==> config.mk <==
export PLATFORM = ihp-sg13g2
export DESIGN_NAME = seg7_scan_controller
export DESIGN_NICKNAME = d
export VERILOG_FILES = /design/src/rtl/seg7_pkg.sv /design/src/rtl/seg7_hex_decoder.sv /design/src/rtl/seg7_slot_timer.sv /design/src/rtl/seg7_scan_controller.sv
export SDC_FILE = /design/constraint.sdc
export NUM_CORES = 1
export LEC_CHECK = 0
export ABC_CLOCK_PERIOD_IN_PS = 2490
export BUFFER_PORTS_ARGS = -buffer_cell sg13g2_buf_2
export CORE_UTILIZATION = 57
export CTS_CLUSTER_DIAMETER = 120
export DETAILED_ROUTE_END_ITERATION = 16
export PLACE_DENSITY = 0.77
export SLEW_MARGIN = 20
export SYNTH_ARGS = -nofsm -noshare
export SYNTH_HDL_FRONTEND = slang
export SYNTH_HIERARCHICAL = 1
export SYNTH_SLANG_ARGS = --single-unit
==> constraint.sdc <==
create_clock -name clk -period 2.49 [get_ports clk]
set_clock_uncertainty 0.1 [all_clocks]
set_input_delay 0 -clock clk [delete_from_list [all_inputs] [get_ports clk]]
set_output_delay 0 -clock clk [all_outputs]
set_load 0.02 [all_outputs]
==> src/rtl/seg7_pkg.sv <==
`default_nettype none
// ============================================================================
// Module      : seg7_pkg
// Description : Shared types and constants for the 7-segment scan controller.
//               scan_state_t  - slot phase (GAP = anodes off, DRIVE = digit on)
//               hex_digit_t   - one hex nibble
//               SEG_OFF       - active-low segment pattern with every segment dark
// Revision    : 1.0 - initial release
// ============================================================================
package seg7_pkg;

    typedef enum logic {
        GAP   = 1'b0,
        DRIVE = 1'b1
    } scan_state_t;

    typedef logic [3:0] hex_digit_t;

    localparam logic [6:0] SEG_OFF = 7'h7F;

endpackage
`default_nettype wire

==> src/rtl/seg7_hex_decoder.sv <==
`default_nettype none
// ============================================================================
// Module      : seg7_hex_decoder
// Description : Combinational hex-to-7-segment decoder, active-low outputs
//               ordered {g,f,e,d,c,b,a} (bit 0 = segment a).
// Ports       : i_hex  in  4  hex digit
//               o_seg  out 7  active-low segment pattern
// Revision    : 1.0 - initial release
// ============================================================================
module seg7_hex_decoder
    import seg7_pkg::*;
(
    input  hex_digit_t  i_hex,
    output logic [6:0]  o_seg
);

    always_comb begin
        o_seg = SEG_OFF;
        case (i_hex)
            4'h0: o_seg = 7'h40;
            4'h1: o_seg = 7'h79;
            4'h2: o_seg = 7'h24;
            4'h3: o_seg = 7'h30;
            4'h4: o_seg = 7'h19;
            4'h5: o_seg = 7'h12;
            4'h6: o_seg = 7'h02;
            4'h7: o_seg = 7'h78;
            4'h8: o_seg = 7'h00;
            4'h9: o_seg = 7'h10;
            4'hA: o_seg = 7'h08;
            4'hB: o_seg = 7'h03;
            4'hC: o_seg = 7'h46;
            4'hD: o_seg = 7'h21;
            4'hE: o_seg = 7'h06;
            4'hF: o_seg = 7'h0E;
            default: o_seg = SEG_OFF;
        endcase
    end

endmodule
`default_nettype wire

==> src/rtl/seg7_slot_timer.sv <==
`default_nettype none
// ============================================================================
// Module      : seg7_slot_timer
// Description : Per-digit slot sequencer. Each slot is GUARD cycles of GAP
//               (all anodes off) followed by TICK_DIV-GUARD cycles of DRIVE.
//               The digit index advances at the end of every DRIVE phase and
//               wraps to 0 after the last digit; o_wrap flags that edge.
// Ports       : clk      in  1      system clock
//               rst      in  1      synchronous active-high reset
//               o_state  out 1      current slot phase
//               o_idx    out IDX_W  digit currently being scanned
//               o_wrap   out 1      high in the final DRIVE cycle of the last
//                                   digit (the next edge starts a new frame)
// Revision    : 1.0 - initial release
// ============================================================================
module seg7_slot_timer
    import seg7_pkg::*;
#(
    parameter int NUM_DIGITS = 4,
    parameter int TICK_DIV   = 50000,
    parameter int GUARD      = 4,
    parameter int IDX_W      = (NUM_DIGITS > 1) ? $clog2(NUM_DIGITS) : 1
) (
    input  logic              clk,
    input  logic              rst,
    output scan_state_t       o_state,
    output logic [IDX_W-1:0]  o_idx,
    output logic              o_wrap
);

    // The counter restarts on each phase change, so it never exceeds
    // max(GUARD, TICK_DIV-GUARD) - 1 < TICK_DIV.
    localparam int CNT_W = (TICK_DIV > 1) ? $clog2(TICK_DIV) : 1;

    localparam logic [CNT_W-1:0] C_GAP_LAST   = CNT_W'(GUARD - 1);
    localparam logic [CNT_W-1:0] C_DRIVE_LAST = CNT_W'(TICK_DIV - GUARD - 1);
    localparam logic [IDX_W-1:0] C_IDX_LAST   = IDX_W'(NUM_DIGITS - 1);

    scan_state_t       r_state;
    scan_state_t       w_state_nxt;
    logic [CNT_W-1:0]  r_cnt;
    logic [CNT_W-1:0]  w_cnt_nxt;
    logic [IDX_W-1:0]  r_idx;
    logic [IDX_W-1:0]  w_idx_nxt;
    logic              w_wrap;

    always_ff @(posedge clk) begin
        if (rst) begin
            r_state <= GAP;
            r_cnt   <= '0;
            r_idx   <= '0;
        end else begin
            r_state <= w_state_nxt;
            r_cnt   <= w_cnt_nxt;
            r_idx   <= w_idx_nxt;
        end
    end

    always_comb begin
        w_state_nxt = r_state;
        w_cnt_nxt   = r_cnt + CNT_W'(1);
        w_idx_nxt   = r_idx;
        w_wrap      = 1'b0;
        case (r_state)
            GAP: begin
                if (r_cnt == C_GAP_LAST) begin
                    w_state_nxt = DRIVE;
                    w_cnt_nxt   = '0;
                end
            end
            DRIVE: begin
                if (r_cnt == C_DRIVE_LAST) begin
                    w_state_nxt = GAP;
                    w_cnt_nxt   = '0;
                    if (r_idx == C_IDX_LAST) begin
                        w_idx_nxt = '0;
                        w_wrap    = 1'b1;
                    end else begin
                        w_idx_nxt = r_idx + IDX_W'(1);
                    end
                end
            end
            default: begin
                w_state_nxt = GAP;
                w_cnt_nxt   = '0;
            end
        endcase
    end

    assign o_state = r_state;
    assign o_idx   = r_idx;
    assign o_wrap  = w_wrap;

endmodule
`default_nettype wire

==> src/rtl/seg7_scan_controller.sv <==
`default_nettype none
// ============================================================================
// Module      : seg7_scan_controller
// Description : Time-multiplexed hex display driver for NUM_DIGITS
//               common-anode digits. A loaded value waits in a shadow
//               register and is committed to the display register only at
//               the start of a frame, so a frame never mixes old and new
//               digits. One shared hex decoder feeds all digits.
// Ports       : clk          in  1             system clock
//               rst          in  1             synchronous active-high reset
//               load         in  1             capture value into shadow
//               value        in  4*NUM_DIGITS  nibble i -> digit i
//               blank        in  1             force display dark
//               anodes       out NUM_DIGITS    active-low digit enables
//               segments     out 7             active-low {g,f,e,d,c,b,a}
//               pending      out 1             shadow not yet committed
//               frame_start  out 1             pulse at each commit point
// Config      : LEADING_ZERO_BLANK_EN - when defined, digits above the most
//               significant non-zero nibble stay dark (digit 0 always shown).
// Revision    : 1.0 - initial release
// ============================================================================
module seg7_scan_controller
    import seg7_pkg::*;
#(
    parameter int NUM_DIGITS = 4,
    parameter int TICK_DIV   = 50000,
    parameter int GUARD      = 4
) (
    input  logic                     clk,
    input  logic                     rst,
    input  logic                     load,
    input  logic [4*NUM_DIGITS-1:0]  value,
    input  logic                     blank,
    output logic [NUM_DIGITS-1:0]    anodes,
    output logic [6:0]               segments,
    output logic                     pending,
    output logic                     frame_start
);

    localparam int IDX_W = (NUM_DIGITS > 1) ? $clog2(NUM_DIGITS) : 1;

    scan_state_t              w_state;
    logic [IDX_W-1:0]         w_idx;
    logic                     w_wrap;

    logic [4*NUM_DIGITS-1:0]  r_shadow;
    logic [4*NUM_DIGITS-1:0]  r_display;
    logic                     r_pending;
    logic                     r_frame_start;
    logic [NUM_DIGITS-1:0]    r_anodes;
    logic [6:0]               r_segments;

    hex_digit_t               w_nibble;
    logic [6:0]               w_seg_dec;
    logic                     w_lz_dark;
    logic [NUM_DIGITS-1:0]    w_anodes_nxt;
    logic [6:0]               w_segments_nxt;

    seg7_slot_timer #(
        .NUM_DIGITS (NUM_DIGITS),
        .TICK_DIV   (TICK_DIV),
        .GUARD      (GUARD),
        .IDX_W      (IDX_W)
    ) u_slot_timer (
        .clk     (clk),
        .rst     (rst),
        .o_state (w_state),
        .o_idx   (w_idx),
        .o_wrap  (w_wrap)
    );

    assign w_nibble = hex_digit_t'(r_display >> {w_idx, 2'b00});

    seg7_hex_decoder u_hex_decoder (
        .i_hex (w_nibble),
        .o_seg (w_seg_dec)
    );

    always_comb begin
        w_anodes_nxt   = '1;
        w_segments_nxt = SEG_OFF;
        w_lz_dark      = 1'b0;
`ifdef LEADING_ZERO_BLANK_EN
        // Shifting the current digit down to bit 0 leaves only the nibbles
        // at and above it; all-zero means this is a leading zero.
        w_lz_dark = (w_idx != '0) && ((r_display >> {w_idx, 2'b00}) == '0);
`endif
        if ((w_state == DRIVE) && !blank && !w_lz_dark) begin
            w_anodes_nxt   = ~(NUM_DIGITS'(1) << w_idx);
            w_segments_nxt = w_seg_dec;
        end
    end

    always_ff @(posedge clk) begin
        if (rst) begin
            r_shadow      <= '0;
            r_display     <= '0;
            r_pending     <= 1'b0;
            r_frame_start <= 1'b0;
            r_anodes      <= '1;
            r_segments    <= SEG_OFF;
        end else begin
            r_frame_start <= w_wrap;
            r_anodes      <= w_anodes_nxt;
            r_segments    <= w_segments_nxt;
            // The commit reads the shadow before a same-cycle load replaces
            // it, so a coincident load waits for the next frame.
            if (w_wrap && r_pending) begin
                r_display <= r_shadow;
            end
            if (load) begin
                r_shadow  <= value;
                r_pending <= 1'b1;
            end else if (w_wrap) begin
                r_pending <= 1'b0;
            end
        end
    end

    assign anodes      = r_anodes;
    assign segments    = r_segments;
    assign pending     = r_pending;
    assign frame_start = r_frame_start;

endmodule
`default_nettype wire

==> out/summary.txt, run 1 <==
Outcome: complete, but fails checks
Failing checks: max-fanout violations
GPL Wtd Cong: 0.477
Chip Height: 135 um
Row count: 26
Metal2 WL: 5.94 mm
Die Wd: 135 um
Worst Setup Start Kind: flip-flop
# nets final: 509
Share of layout cells above drive strength 1: 11.9%
Filler cell count: 391
Max stage delay on crit path: 0.29 ns
Achievable Freq: 507 MHz
Fin area: 0.00758 mm^2
DR WL Metal4: 553 um
Die ar.: 0.0183 mm^2
Critical path type: flip-flop to flip-flop
Max-fanout violation count: 1
Core Area: 0.00981 mm^2
Leak: 194 nW
RSZ-0062 raised after global routing: no
Post-Syn Instances: 321
Syn avg cell area: 17.8 um^2
Starting Density: 58.3%
Hold Crit Class: flip-flop to flip-flop
Final Hold Viols: 0
Post-CTS Resized: 0
Final setup viols: 0
First-pass GRT wire length: 16.6 mm
Worst-path cell chain: nor4_2 -> nand4_1 -> nor3_1 -> and2_1 -> and2_1 -> buf_1 -> buf_1 -> nand2_1 -> a21oi_1
Final Max Slew Viols: 0
Fin crit period: 1.97 ns
Crit share post-route: 79.3%
Layout overhead on the synthesized area: 32.4%
Clock sinks: 64
Slowest cell on the critical path: nand4_1
Vias in the first global route: 2637
DRC: 0
Detailed Route WL: 10.1 mm
Metal3 wire len: 3.58 mm
Cts bufs inserted: 17
Worst Path Max Fanout: 8
Placed Cells incl. Taps: 418
Setup total negative slack: 0 ns
DRT antenna net count: 0
GRT overflow: 0
Rel. slew slack: 85.7%
Total of max-cap violations: 0
Worst VDD drop: 0.00217 V
Wire length per cell: 20.7 um
H-tree Lvls: 4
Post-CTS Setup Bufs: 0
Critical Path RT: 2.59 ns
CTS tree: built
Clock transition at path regs: 0.03 ns
Most frequent cells in the layout: dfrbpq_1, tiehi, nand2_1
Post-synthesis sequential element count: 64
Pwr Density: 299 mW/mm^2
Initial antenna violation count: 0
N_taps: 0
1st-pass router iterations: 4
Non-Filler Instances: 487
Worst-skew pair later-pin latency: 0.33 ns
Worst Max-Slew Pin Slew: 0.357 ns
Post-synth cell types: 35
Post-DP Area: 0.00634 mm^2
Io pins: 33
DR iter-0 viols: 194
Largest net degree at the start of global routing: 17
CTS Buffer Depth: 2
Final core occ: 77.3%
Buffers on Ports: 32
Post-DP HPWL: 6.07 mm
Diodes inserted: 0
Seq/Total Area, Yosys: 54.8%
Ys Warns: 5
Netlist Area Pre-Place: 0.00572 mm^2
Worst setup EP type: flip-flop
All-layer global routing usage: 8.31%
Arr. time, crit path: 2.07 ns
Via density per instance: 5.50
Main synth FF type: dfrbpq_1
DR vias: 2679
Root Buffer: buf_4
==> flip-flops by register name, indices dropped and copies added (netlist names) <==
| register | count |
|---|---|
| r_display | 16 |
| r_shadow | 16 |
| u_slot_timer/r_cnt | 16 |
| segments | 7 |
| anodes | 4 |
| u_slot_timer/o_idx | 2 |
| frame_start | 1 |
| pending | 1 |
| u_slot_timer/o_state | 1 |
==> worst paths after layout <==
check,from,endpoint,slack (ns),cells after the start
min,r_shadow[14]$_SDFFE_PP0P_,r_display[14]$_SDFFE_PP0P_,0.20,2
max,u_slot_timer/r_cnt[2]$_SDFF_PP0_,r_display[0]$_SDFFE_PP0P_,0.52,9
min reg2reg,r_shadow[14]$_SDFFE_PP0P_,r_display[14]$_SDFFE_PP0P_,0.20,2
max reg2reg,u_slot_timer/r_cnt[2]$_SDFF_PP0_,r_display[0]$_SDFFE_PP0P_,0.52,9
==> critical path, delay by kind of cell, from the launching register on <==
family	cells	cell delay (ns)
and+or+nand+nor	6	1.12
AOI/OAI and AO/OA	1	0.09
DFF	1	0.22
buffers and inverters	2	0.33
==> metrics by stage <==
| stage | setup slack, ns | power [mW] | hold WS, ns |
|---|---|---|---|
| after floorplan | 0.998 | 1.45 | -0.0473 |
| after global placement | 0.697 | 1.47 | 0.0748 |
| final | 0.516 | 2.27 | 0.197 |
| after detailed placement | 0.615 | 1.47 | 0.0804 |
| after CTS | 0.596 | 2.27 | 0.199 |
| after global routing | 0.389 | 2.34 | 0.213 |
==> routing by layer <==
layer / vias up / track usage [%] / share of wire, %
Metal2: 1198 / 24.0 / 59
Metal4: 0 / 0.336 / 5.5
Metal5: - / 0 / 0
Metal3: 79 / 10.6 / 36
Metal1: 1402 / - / -
==> power breakdown <==
group          switching, mW  internal [mW]
combinational         0.0486         0.0684
sequential            0.0107           1.39
clock                  0.266          0.483
==> cell usage after synthesis, types with 6 or more instances <==
| cell | count | area, um^2 |
|---|---|---|
| o21ai_1 | 6 | 54.4 |
| a21oi_1 | 37 | 336 |
| buf_1 | 10 | 72.6 |
| xnor2_1 | 13 | 189 |
| nand3_1 | 11 | 99.8 |
| nor4_1 | 8 | 87.1 |
| nand2b_1 | 25 | 227 |
| buf_8 | 6 | 142 |
| nand2_1 | 56 | 406 |
| dfrbpq_1 | 64 | 3140 |
| nor2_1 | 22 | 160 |
| inv_1 | 11 | 59.9 |
==> final cells by class <==
cell class | instances | area (um^2) | area share (%)
Multi-Input combinational cell | 224 | 2220 | 29.3
Sequential cell | 64 | 3140 | 41.4
Timing Repair Buffer | 107 | 1310 | 17.2
Tie cell | 64 | 464 | 6.13
Inverter | 11 | 59.9 | 0.790
Clock buffer | 17 | 392 | 5.17
==> logic make-up (layout without fill, tap and decap cells) <==
logic type | after synthesis | after routing | synth area share, %
AND/OR/NAND/NOR | 155 | 155 | 23.9
flip-flops | 64 | 64 | 54.8
AO/OA/AOI/OAI | 48 | 48 | 7.83
buffers and inverters | 31 | 135 | 6.15
XOR/XNOR | 15 | 15 | 3.80
multiplexers | 6 | 6 | 3.33
other | 2 | 64 | 0.254
==> what timing repair did <==
item / 4_1_cts / 5_1_grt
endpoints found under the setup margin: 0 / 0
endpoints found under the hold margin: 39 / 0
hold buffers: 52 / 0
No activity file was read; power rests on OpenSTA's default activity.
==> run 2, diff against run 1 <==
--- a/config.mk
+++ b/config.mk
@@ -5,12 +5,12 @@
 export SDC_FILE = /design/constraint.sdc
 export NUM_CORES = 1
 export LEC_CHECK = 0
-export ABC_CLOCK_PERIOD_IN_PS = 2490
+export ABC_CLOCK_PERIOD_IN_PS = 1650
 export BUFFER_PORTS_ARGS = -buffer_cell sg13g2_buf_2
-export CORE_UTILIZATION = 57
+export CORE_UTILIZATION = 53
 export CTS_CLUSTER_DIAMETER = 120
 export DETAILED_ROUTE_END_ITERATION = 16
-export PLACE_DENSITY = 0.77
+export PLACE_DENSITY = 0.75
 export SLEW_MARGIN = 20
 export SYNTH_ARGS = -nofsm -noshare
 export SYNTH_HDL_FRONTEND = slang
==> constraint.sdc (replaced) <==
create_clock -name clk -period 1.65 [get_ports clk]
set_clock_uncertainty 0.1 [all_clocks]
set_input_delay 0 -clock clk [delete_from_list [all_inputs] [get_ports clk]]
set_output_delay 0 -clock clk [all_outputs]
set_load 0.02 [all_outputs]
==> out/summary.txt, run 2 (same netlist as run 1, synthesis figures left out) <==
Outcome: complete, but fails checks
Failing checks: max-fanout violations
Starting Density: 54.3%
Setup total negative slack: 0 ns
Post-CTS Setup Bufs: 0
Footprint of the multi-input gates: 0.00223 mm^2
Fin area: 0.00737 mm^2
Filler cell count: 464
Most frequent cells in the layout: dfrbpq_1, tiehi, nand2_1
Biggest regs: r_display: 16 flops, r_shadow: 16 flops, u_slot_timer/r_cnt: 16 flops
Final Hold Viols: 0
Max stage delay on crit path: 0.24 ns
Layout overhead on the synthesized area: 28.8%
Worst setup EP type: flip-flop
Clock transition at path regs: 0.03 ns
Core Area: 0.0105 mm^2
Via density per instance: 5.35
DRC: 0
Non-Filler Instances: 478
DR vias: 2555
Io pins: 33
Pre-CTS WS: 0.107 ns
Placed Cells incl. Taps: 426
Worst Max-Slew Pin Slew: 0.382 ns
All-layer global routing usage: 7.29%
Detailed Route WL: 9.53 mm
Buffers on Ports: 32
Worst VDD drop: 0.00640 V
First-pass GRT wire length: 15.8 mm
Post-DP HPWL: 6.06 mm
Critical path type: flip-flop to flip-flop
Initial antenna violation count: 0
Post-DP Area: 0.00640 mm^2
Arr. time, crit path: 1.62 ns
Worst-skew pair later-pin latency: 0.33 ns
Chip Height: 139 um
Metal2 WL: 5.35 mm
CTS Buffer Depth: 2
Metal3 wire len: 3.78 mm
Worst-path cell chain: and4_1 -> nand4_1 -> nor3_2 -> and2_1 -> and2_1 -> buf_2 -> nand2_1 -> a21oi_1
Total of max-cap violations: 0
Diodes inserted: 0
Critical Path RT: 1.76 ns
Hold Crit Class: input pin to flip-flop
GPL Wtd Cong: 0.474
# nets final: 500
Worst Path Max Fanout: 8
Die Wd: 139 um
Final Max Slew Viols: 0
Final setup viols: 0
Crit share post-route: 91.7%
DR iter-0 viols: 172
Most frequent CP cell: and2_1
Vias in the first global route: 2613
Final worst slack: 0.137 ns
Total power: 3.41 mW
Root Buffer: buf_4
CTS tree: built
Share of layout cells above drive strength 1: 13.0%
Achievable Freq: 661 MHz
Worst Setup Start Kind: flip-flop
Die ar.: 0.0193 mm^2
Clock sinks: 64
DRT antenna net count: 0
Max-fanout violation count: 1
Row count: 27
RSZ-0062 raised after global routing: no
1st-pass router iterations: 4
DR WL Metal4: 399 um
Fin crit period: 1.51 ns
GRT overflow: 0
N_taps: 0
Pwr Density: 463 mW/mm^2
Leak: 246 nW
Wire length per cell: 19.9 um
Register area: 0.00314 mm^2
Worst hold slack: 0.0676 ns
Slowest cell on the critical path: dfrbpq_1
Final core occ: 70.0%
Largest net degree at the start of global routing: 17
Cts bufs inserted: 17
Rel. slew slack: 84.8%
H-tree Lvls: 4
-- run 2: metal layers --
layer / GRT usage (%) / part of all wire, % / up-vias
Metal5: 0 / 0 / -
Metal3: 10.5 / 40 / 47
Metal2: 19.6 / 56 / 1125
Metal4: 0.218 / 4.2 / 0
Metal1: - / - / 1383
-- run 2: layout make-up --
type	count	share of cell area, %
Clock buffer	17	5.31
Inverter	11	0.812
Multi-Input combinational cell	224	30.2
Sequential cell	64	42.5
Tie cell	64	6.30
Timing Repair Buffer	98	14.8
-- run 2: timing repair --
item,CTS,global route
resized for setup,0,3
hold buffers,35,0
endpoints found under the setup margin,0,13
hold endpoints to repair,40,0
-- run 2: power breakdown --
group / switching (mW) / total, mW / internal [mW]
Sequential: 0.0134 / 2.11 / 2.10
Combinational: 0.0718 / 0.155 / 0.0835
Clock: 0.419 / 1.15 / 0.729
-- run 2: worst paths after layout --
check,from,to,slack [ns],cells after the start
worst max register to register,u_slot_timer/r_cnt[1]$_SDFF_PP0_,r_display[4]$_SDFFE_PP0P_,0.14,8
worst max-delay path,u_slot_timer/r_cnt[1]$_SDFF_PP0_,r_display[4]$_SDFFE_PP0P_,0.14,8
worst min-delay path,load,pending$_SDFFE_PP0P_,0.07,5
worst min register to register,r_shadow[8]$_SDFFE_PP0P_,r_display[8]$_SDFFE_PP0P_,0.20,2
-- run 2: worst max-delay path: cells and delay by family (launching register included) --
| kind | cells | cell delay [ns] |
|---|---|---|
| flip-flops | 1 | 0.24 |
| buffers and inverters | 1 | 0.13 |
| AO/OA/AOI/OAI | 1 | 0.07 |
| AND/OR/NAND/NOR | 6 | 0.84 |
==> run 3, diff against run 2 <==
--- a/config.mk
+++ b/config.mk
@@ -7,6 +7,8 @@
 export LEC_CHECK = 0
 export ABC_CLOCK_PERIOD_IN_PS = 1650
 export BUFFER_PORTS_ARGS = -buffer_cell sg13g2_buf_2
+export CAP_MARGIN = 5
+export CORE_MARGIN = 30
 export CORE_UTILIZATION = 53
 export CTS_CLUSTER_DIAMETER = 120
 export DETAILED_ROUTE_END_ITERATION = 16
==> out/summary.txt, run 3 (same netlist as run 1, synthesis figures left out) <==
Outcome: complete, but fails checks
Failing checks: max-fanout violations
DR iter-0 viols: 158
Worst-skew pair later-pin latency: 0.33 ns
GRT overflow: 0
Detailed Route WL: 10.4 mm
Min-Delay Endpoint: r_display[12]$_SDFFE_PP0P_
Die Wd: 164 um
Final Max Slew Viols: 0
Wire length per cell: 21.5 um
Starting Density: 54.1%
Crit share post-route: 92.3%
RSZ-0062 raised after global routing: no
Max stage delay on crit path: 0.42 ns
Worst Setup Start Kind: input pin
Rel. slew slack: 85.6%
Post-DP HPWL: 6.76 mm
Fin crit period: 1.52 ns
Root Buffer: buf_4
N_taps: 0
Die ar.: 0.0269 mm^2
Row count: 27
Max-fanout violation count: 1
Core Area: 0.0106 mm^2
Vias in the first global route: 2680
Critical path type: input pin to flip-flop
Slowest cell on the critical path: dlygate4sd3_1
Clock sinks: 64
Worst Path Max Fanout: 8
DRT antenna net count: 0
CTS tree: built
Most frequent CP cell: dlygate4sd3_1
R2R Path End: r_display[9]$_SDFFE_PP0P_
Worst-path cell chain: dlygate4sd3_1 -> buf_2 -> buf_1 -> nand2_1 -> dlygate4sd3_1 -> a21oi_1 -> dlygate4sd3_1
Largest net degree at the start of global routing: 17
Cts bufs inserted: 17
Leak: 240 nW
First-pass GRT wire length: 16.4 mm
Diodes inserted: 0
Worst reg-to-reg path cell count: 8
Pwr Density: 456 mW/mm^2
Final Hold Viols: 0
Final setup viols: 0
Worst setup EP type: flip-flop
Metal3 wire len: 4.14 mm
Via density per instance: 5.52
Most frequent cells in the layout: dfrbpq_1, tiehi, nand2_1
DR WL Metal4: 392 um
Layout overhead on the synthesized area: 31.1%
Worst r2r src: u_slot_timer/r_cnt[8]$_SDFF_PP0_
Arr. time, crit path: 1.63 ns
Achievable Freq: 657 MHz
All-layer global routing usage: 5.54%
Post-CTS Setup Bufs: 0
Final core occ: 70.9%
GPL Wtd Cong: 0.490
Hold path start: rst
Share of layout cells above drive strength 1: 12.6%
Total of max-cap violations: 0
Metal2 WL: 5.88 mm
Setup total negative slack: 0 ns
Worst Max-Slew Pin Slew: 0.361 ns
Critical Path RT: 1.76 ns
Clock transition at path regs: 0.03 ns
Hold path cells: 3
# nets final: 507
Chip Height: 164 um
Worst VDD drop: 0.00341 V
Buffers on Ports: 32
CTS Buffer Depth: 2
H-tree Lvls: 4
R2R Setup Slk: 0.16 ns
Io pins: 33
Initial antenna violation count: 0
DRC: 0
Biggest regs: r_display: 16 flops, r_shadow: 16 flops, u_slot_timer/r_cnt: 16 flops
Hold Crit Class: input pin to flip-flop
DR vias: 2677
1st-pass router iterations: 4
[run 3: cell types whose count changed in the layout (fill, tap and decap cells not counted)]
cell / delta
buf_2: -1
buf_1: -1
dlygate4sd3_1: +9
[run 3: power by group]
group	switching [mW]	internal (mW)
clock	0.410	0.729
sequential	0.0144	2.10
combinational	0.0756	0.0952
total	0.500	2.92
[run 3: per-stage QoR]
step	power, mW	instances	hold WS (ns)	worst slack (ns)	cell area (um^2)
5_1_grt	3.53	485	0.111	0.0356	7500
3_5_place_dp	2.23	424	0.0807	0.114	6380
2_1_floorplan	2.19	383	-0.0473	0.158	6170
4_1_cts	3.43	485	0.0964	0.0952	7490
3_3_place_gp	2.22	424	0.0747	0.128	6380
6_report	3.42	485	0.124	0.127	7500
[run 3: what timing repair did]
item	4_1_cts	5_1_grt
endpoints found under the hold margin	42	0
resized for setup	0	3
hold buffers	44	0
setup endpoints to repair	0	16
[run 3: how the worst max path moves through the flow]
stage,startpoint,end,slack (ns)
after detailed placement,u_slot_timer/r_cnt[8]$_SDFF_PP0_,r_display[14]$_SDFFE_PP0P_,0.11
after floorplan,u_slot_timer/r_cnt[8]$_SDFF_PP0_,r_display[2]$_SDFFE_PP0P_,0.16
final,load,r_shadow[7]$_SDFFE_PP0P_,0.13
after global routing,u_slot_timer/r_cnt[7]$_SDFF_PP0_,r_display[1]$_SDFFE_PP0P_,0.04
after global placement,u_slot_timer/r_cnt[8]$_SDFF_PP0_,r_display[14]$_SDFFE_PP0P_,0.13
after CTS,u_slot_timer/r_cnt[8]$_SDFF_PP0_,r_display[14]$_SDFFE_PP0P_,0.1
[run 3: cell type report]
type / count / area [um^2]
tie: 64 / 464
sequential: 64 / 3140
inverter: 11 / 59.9
multi-input combinational: 224 / 2230
clock buffer: 17 / 392
timing repair buffer: 105 / 1220
fill: 480 / 3080
[run 3: worst max-delay path, delay by kind of cell]
family                 cells  cell delay [ns]
AO/OA/AOI/OAI              1             0.10
AND/OR/NAND/NOR            1             0.10
buffers and inverters      5             1.44
[run 3: routing by layer]
| layer | vias to the layer above | GRT usage (%) | share of wire [%] |
|---|---|---|---|
| Metal5 | - | 0 | 0 |
| Metal4 | 0 | 0.169 | 3.8 |
| Metal3 | 63 | 8.07 | 40 |
| Metal2 | 1219 | 14.7 | 56 |
| Metal1 | 1395 | - | - |
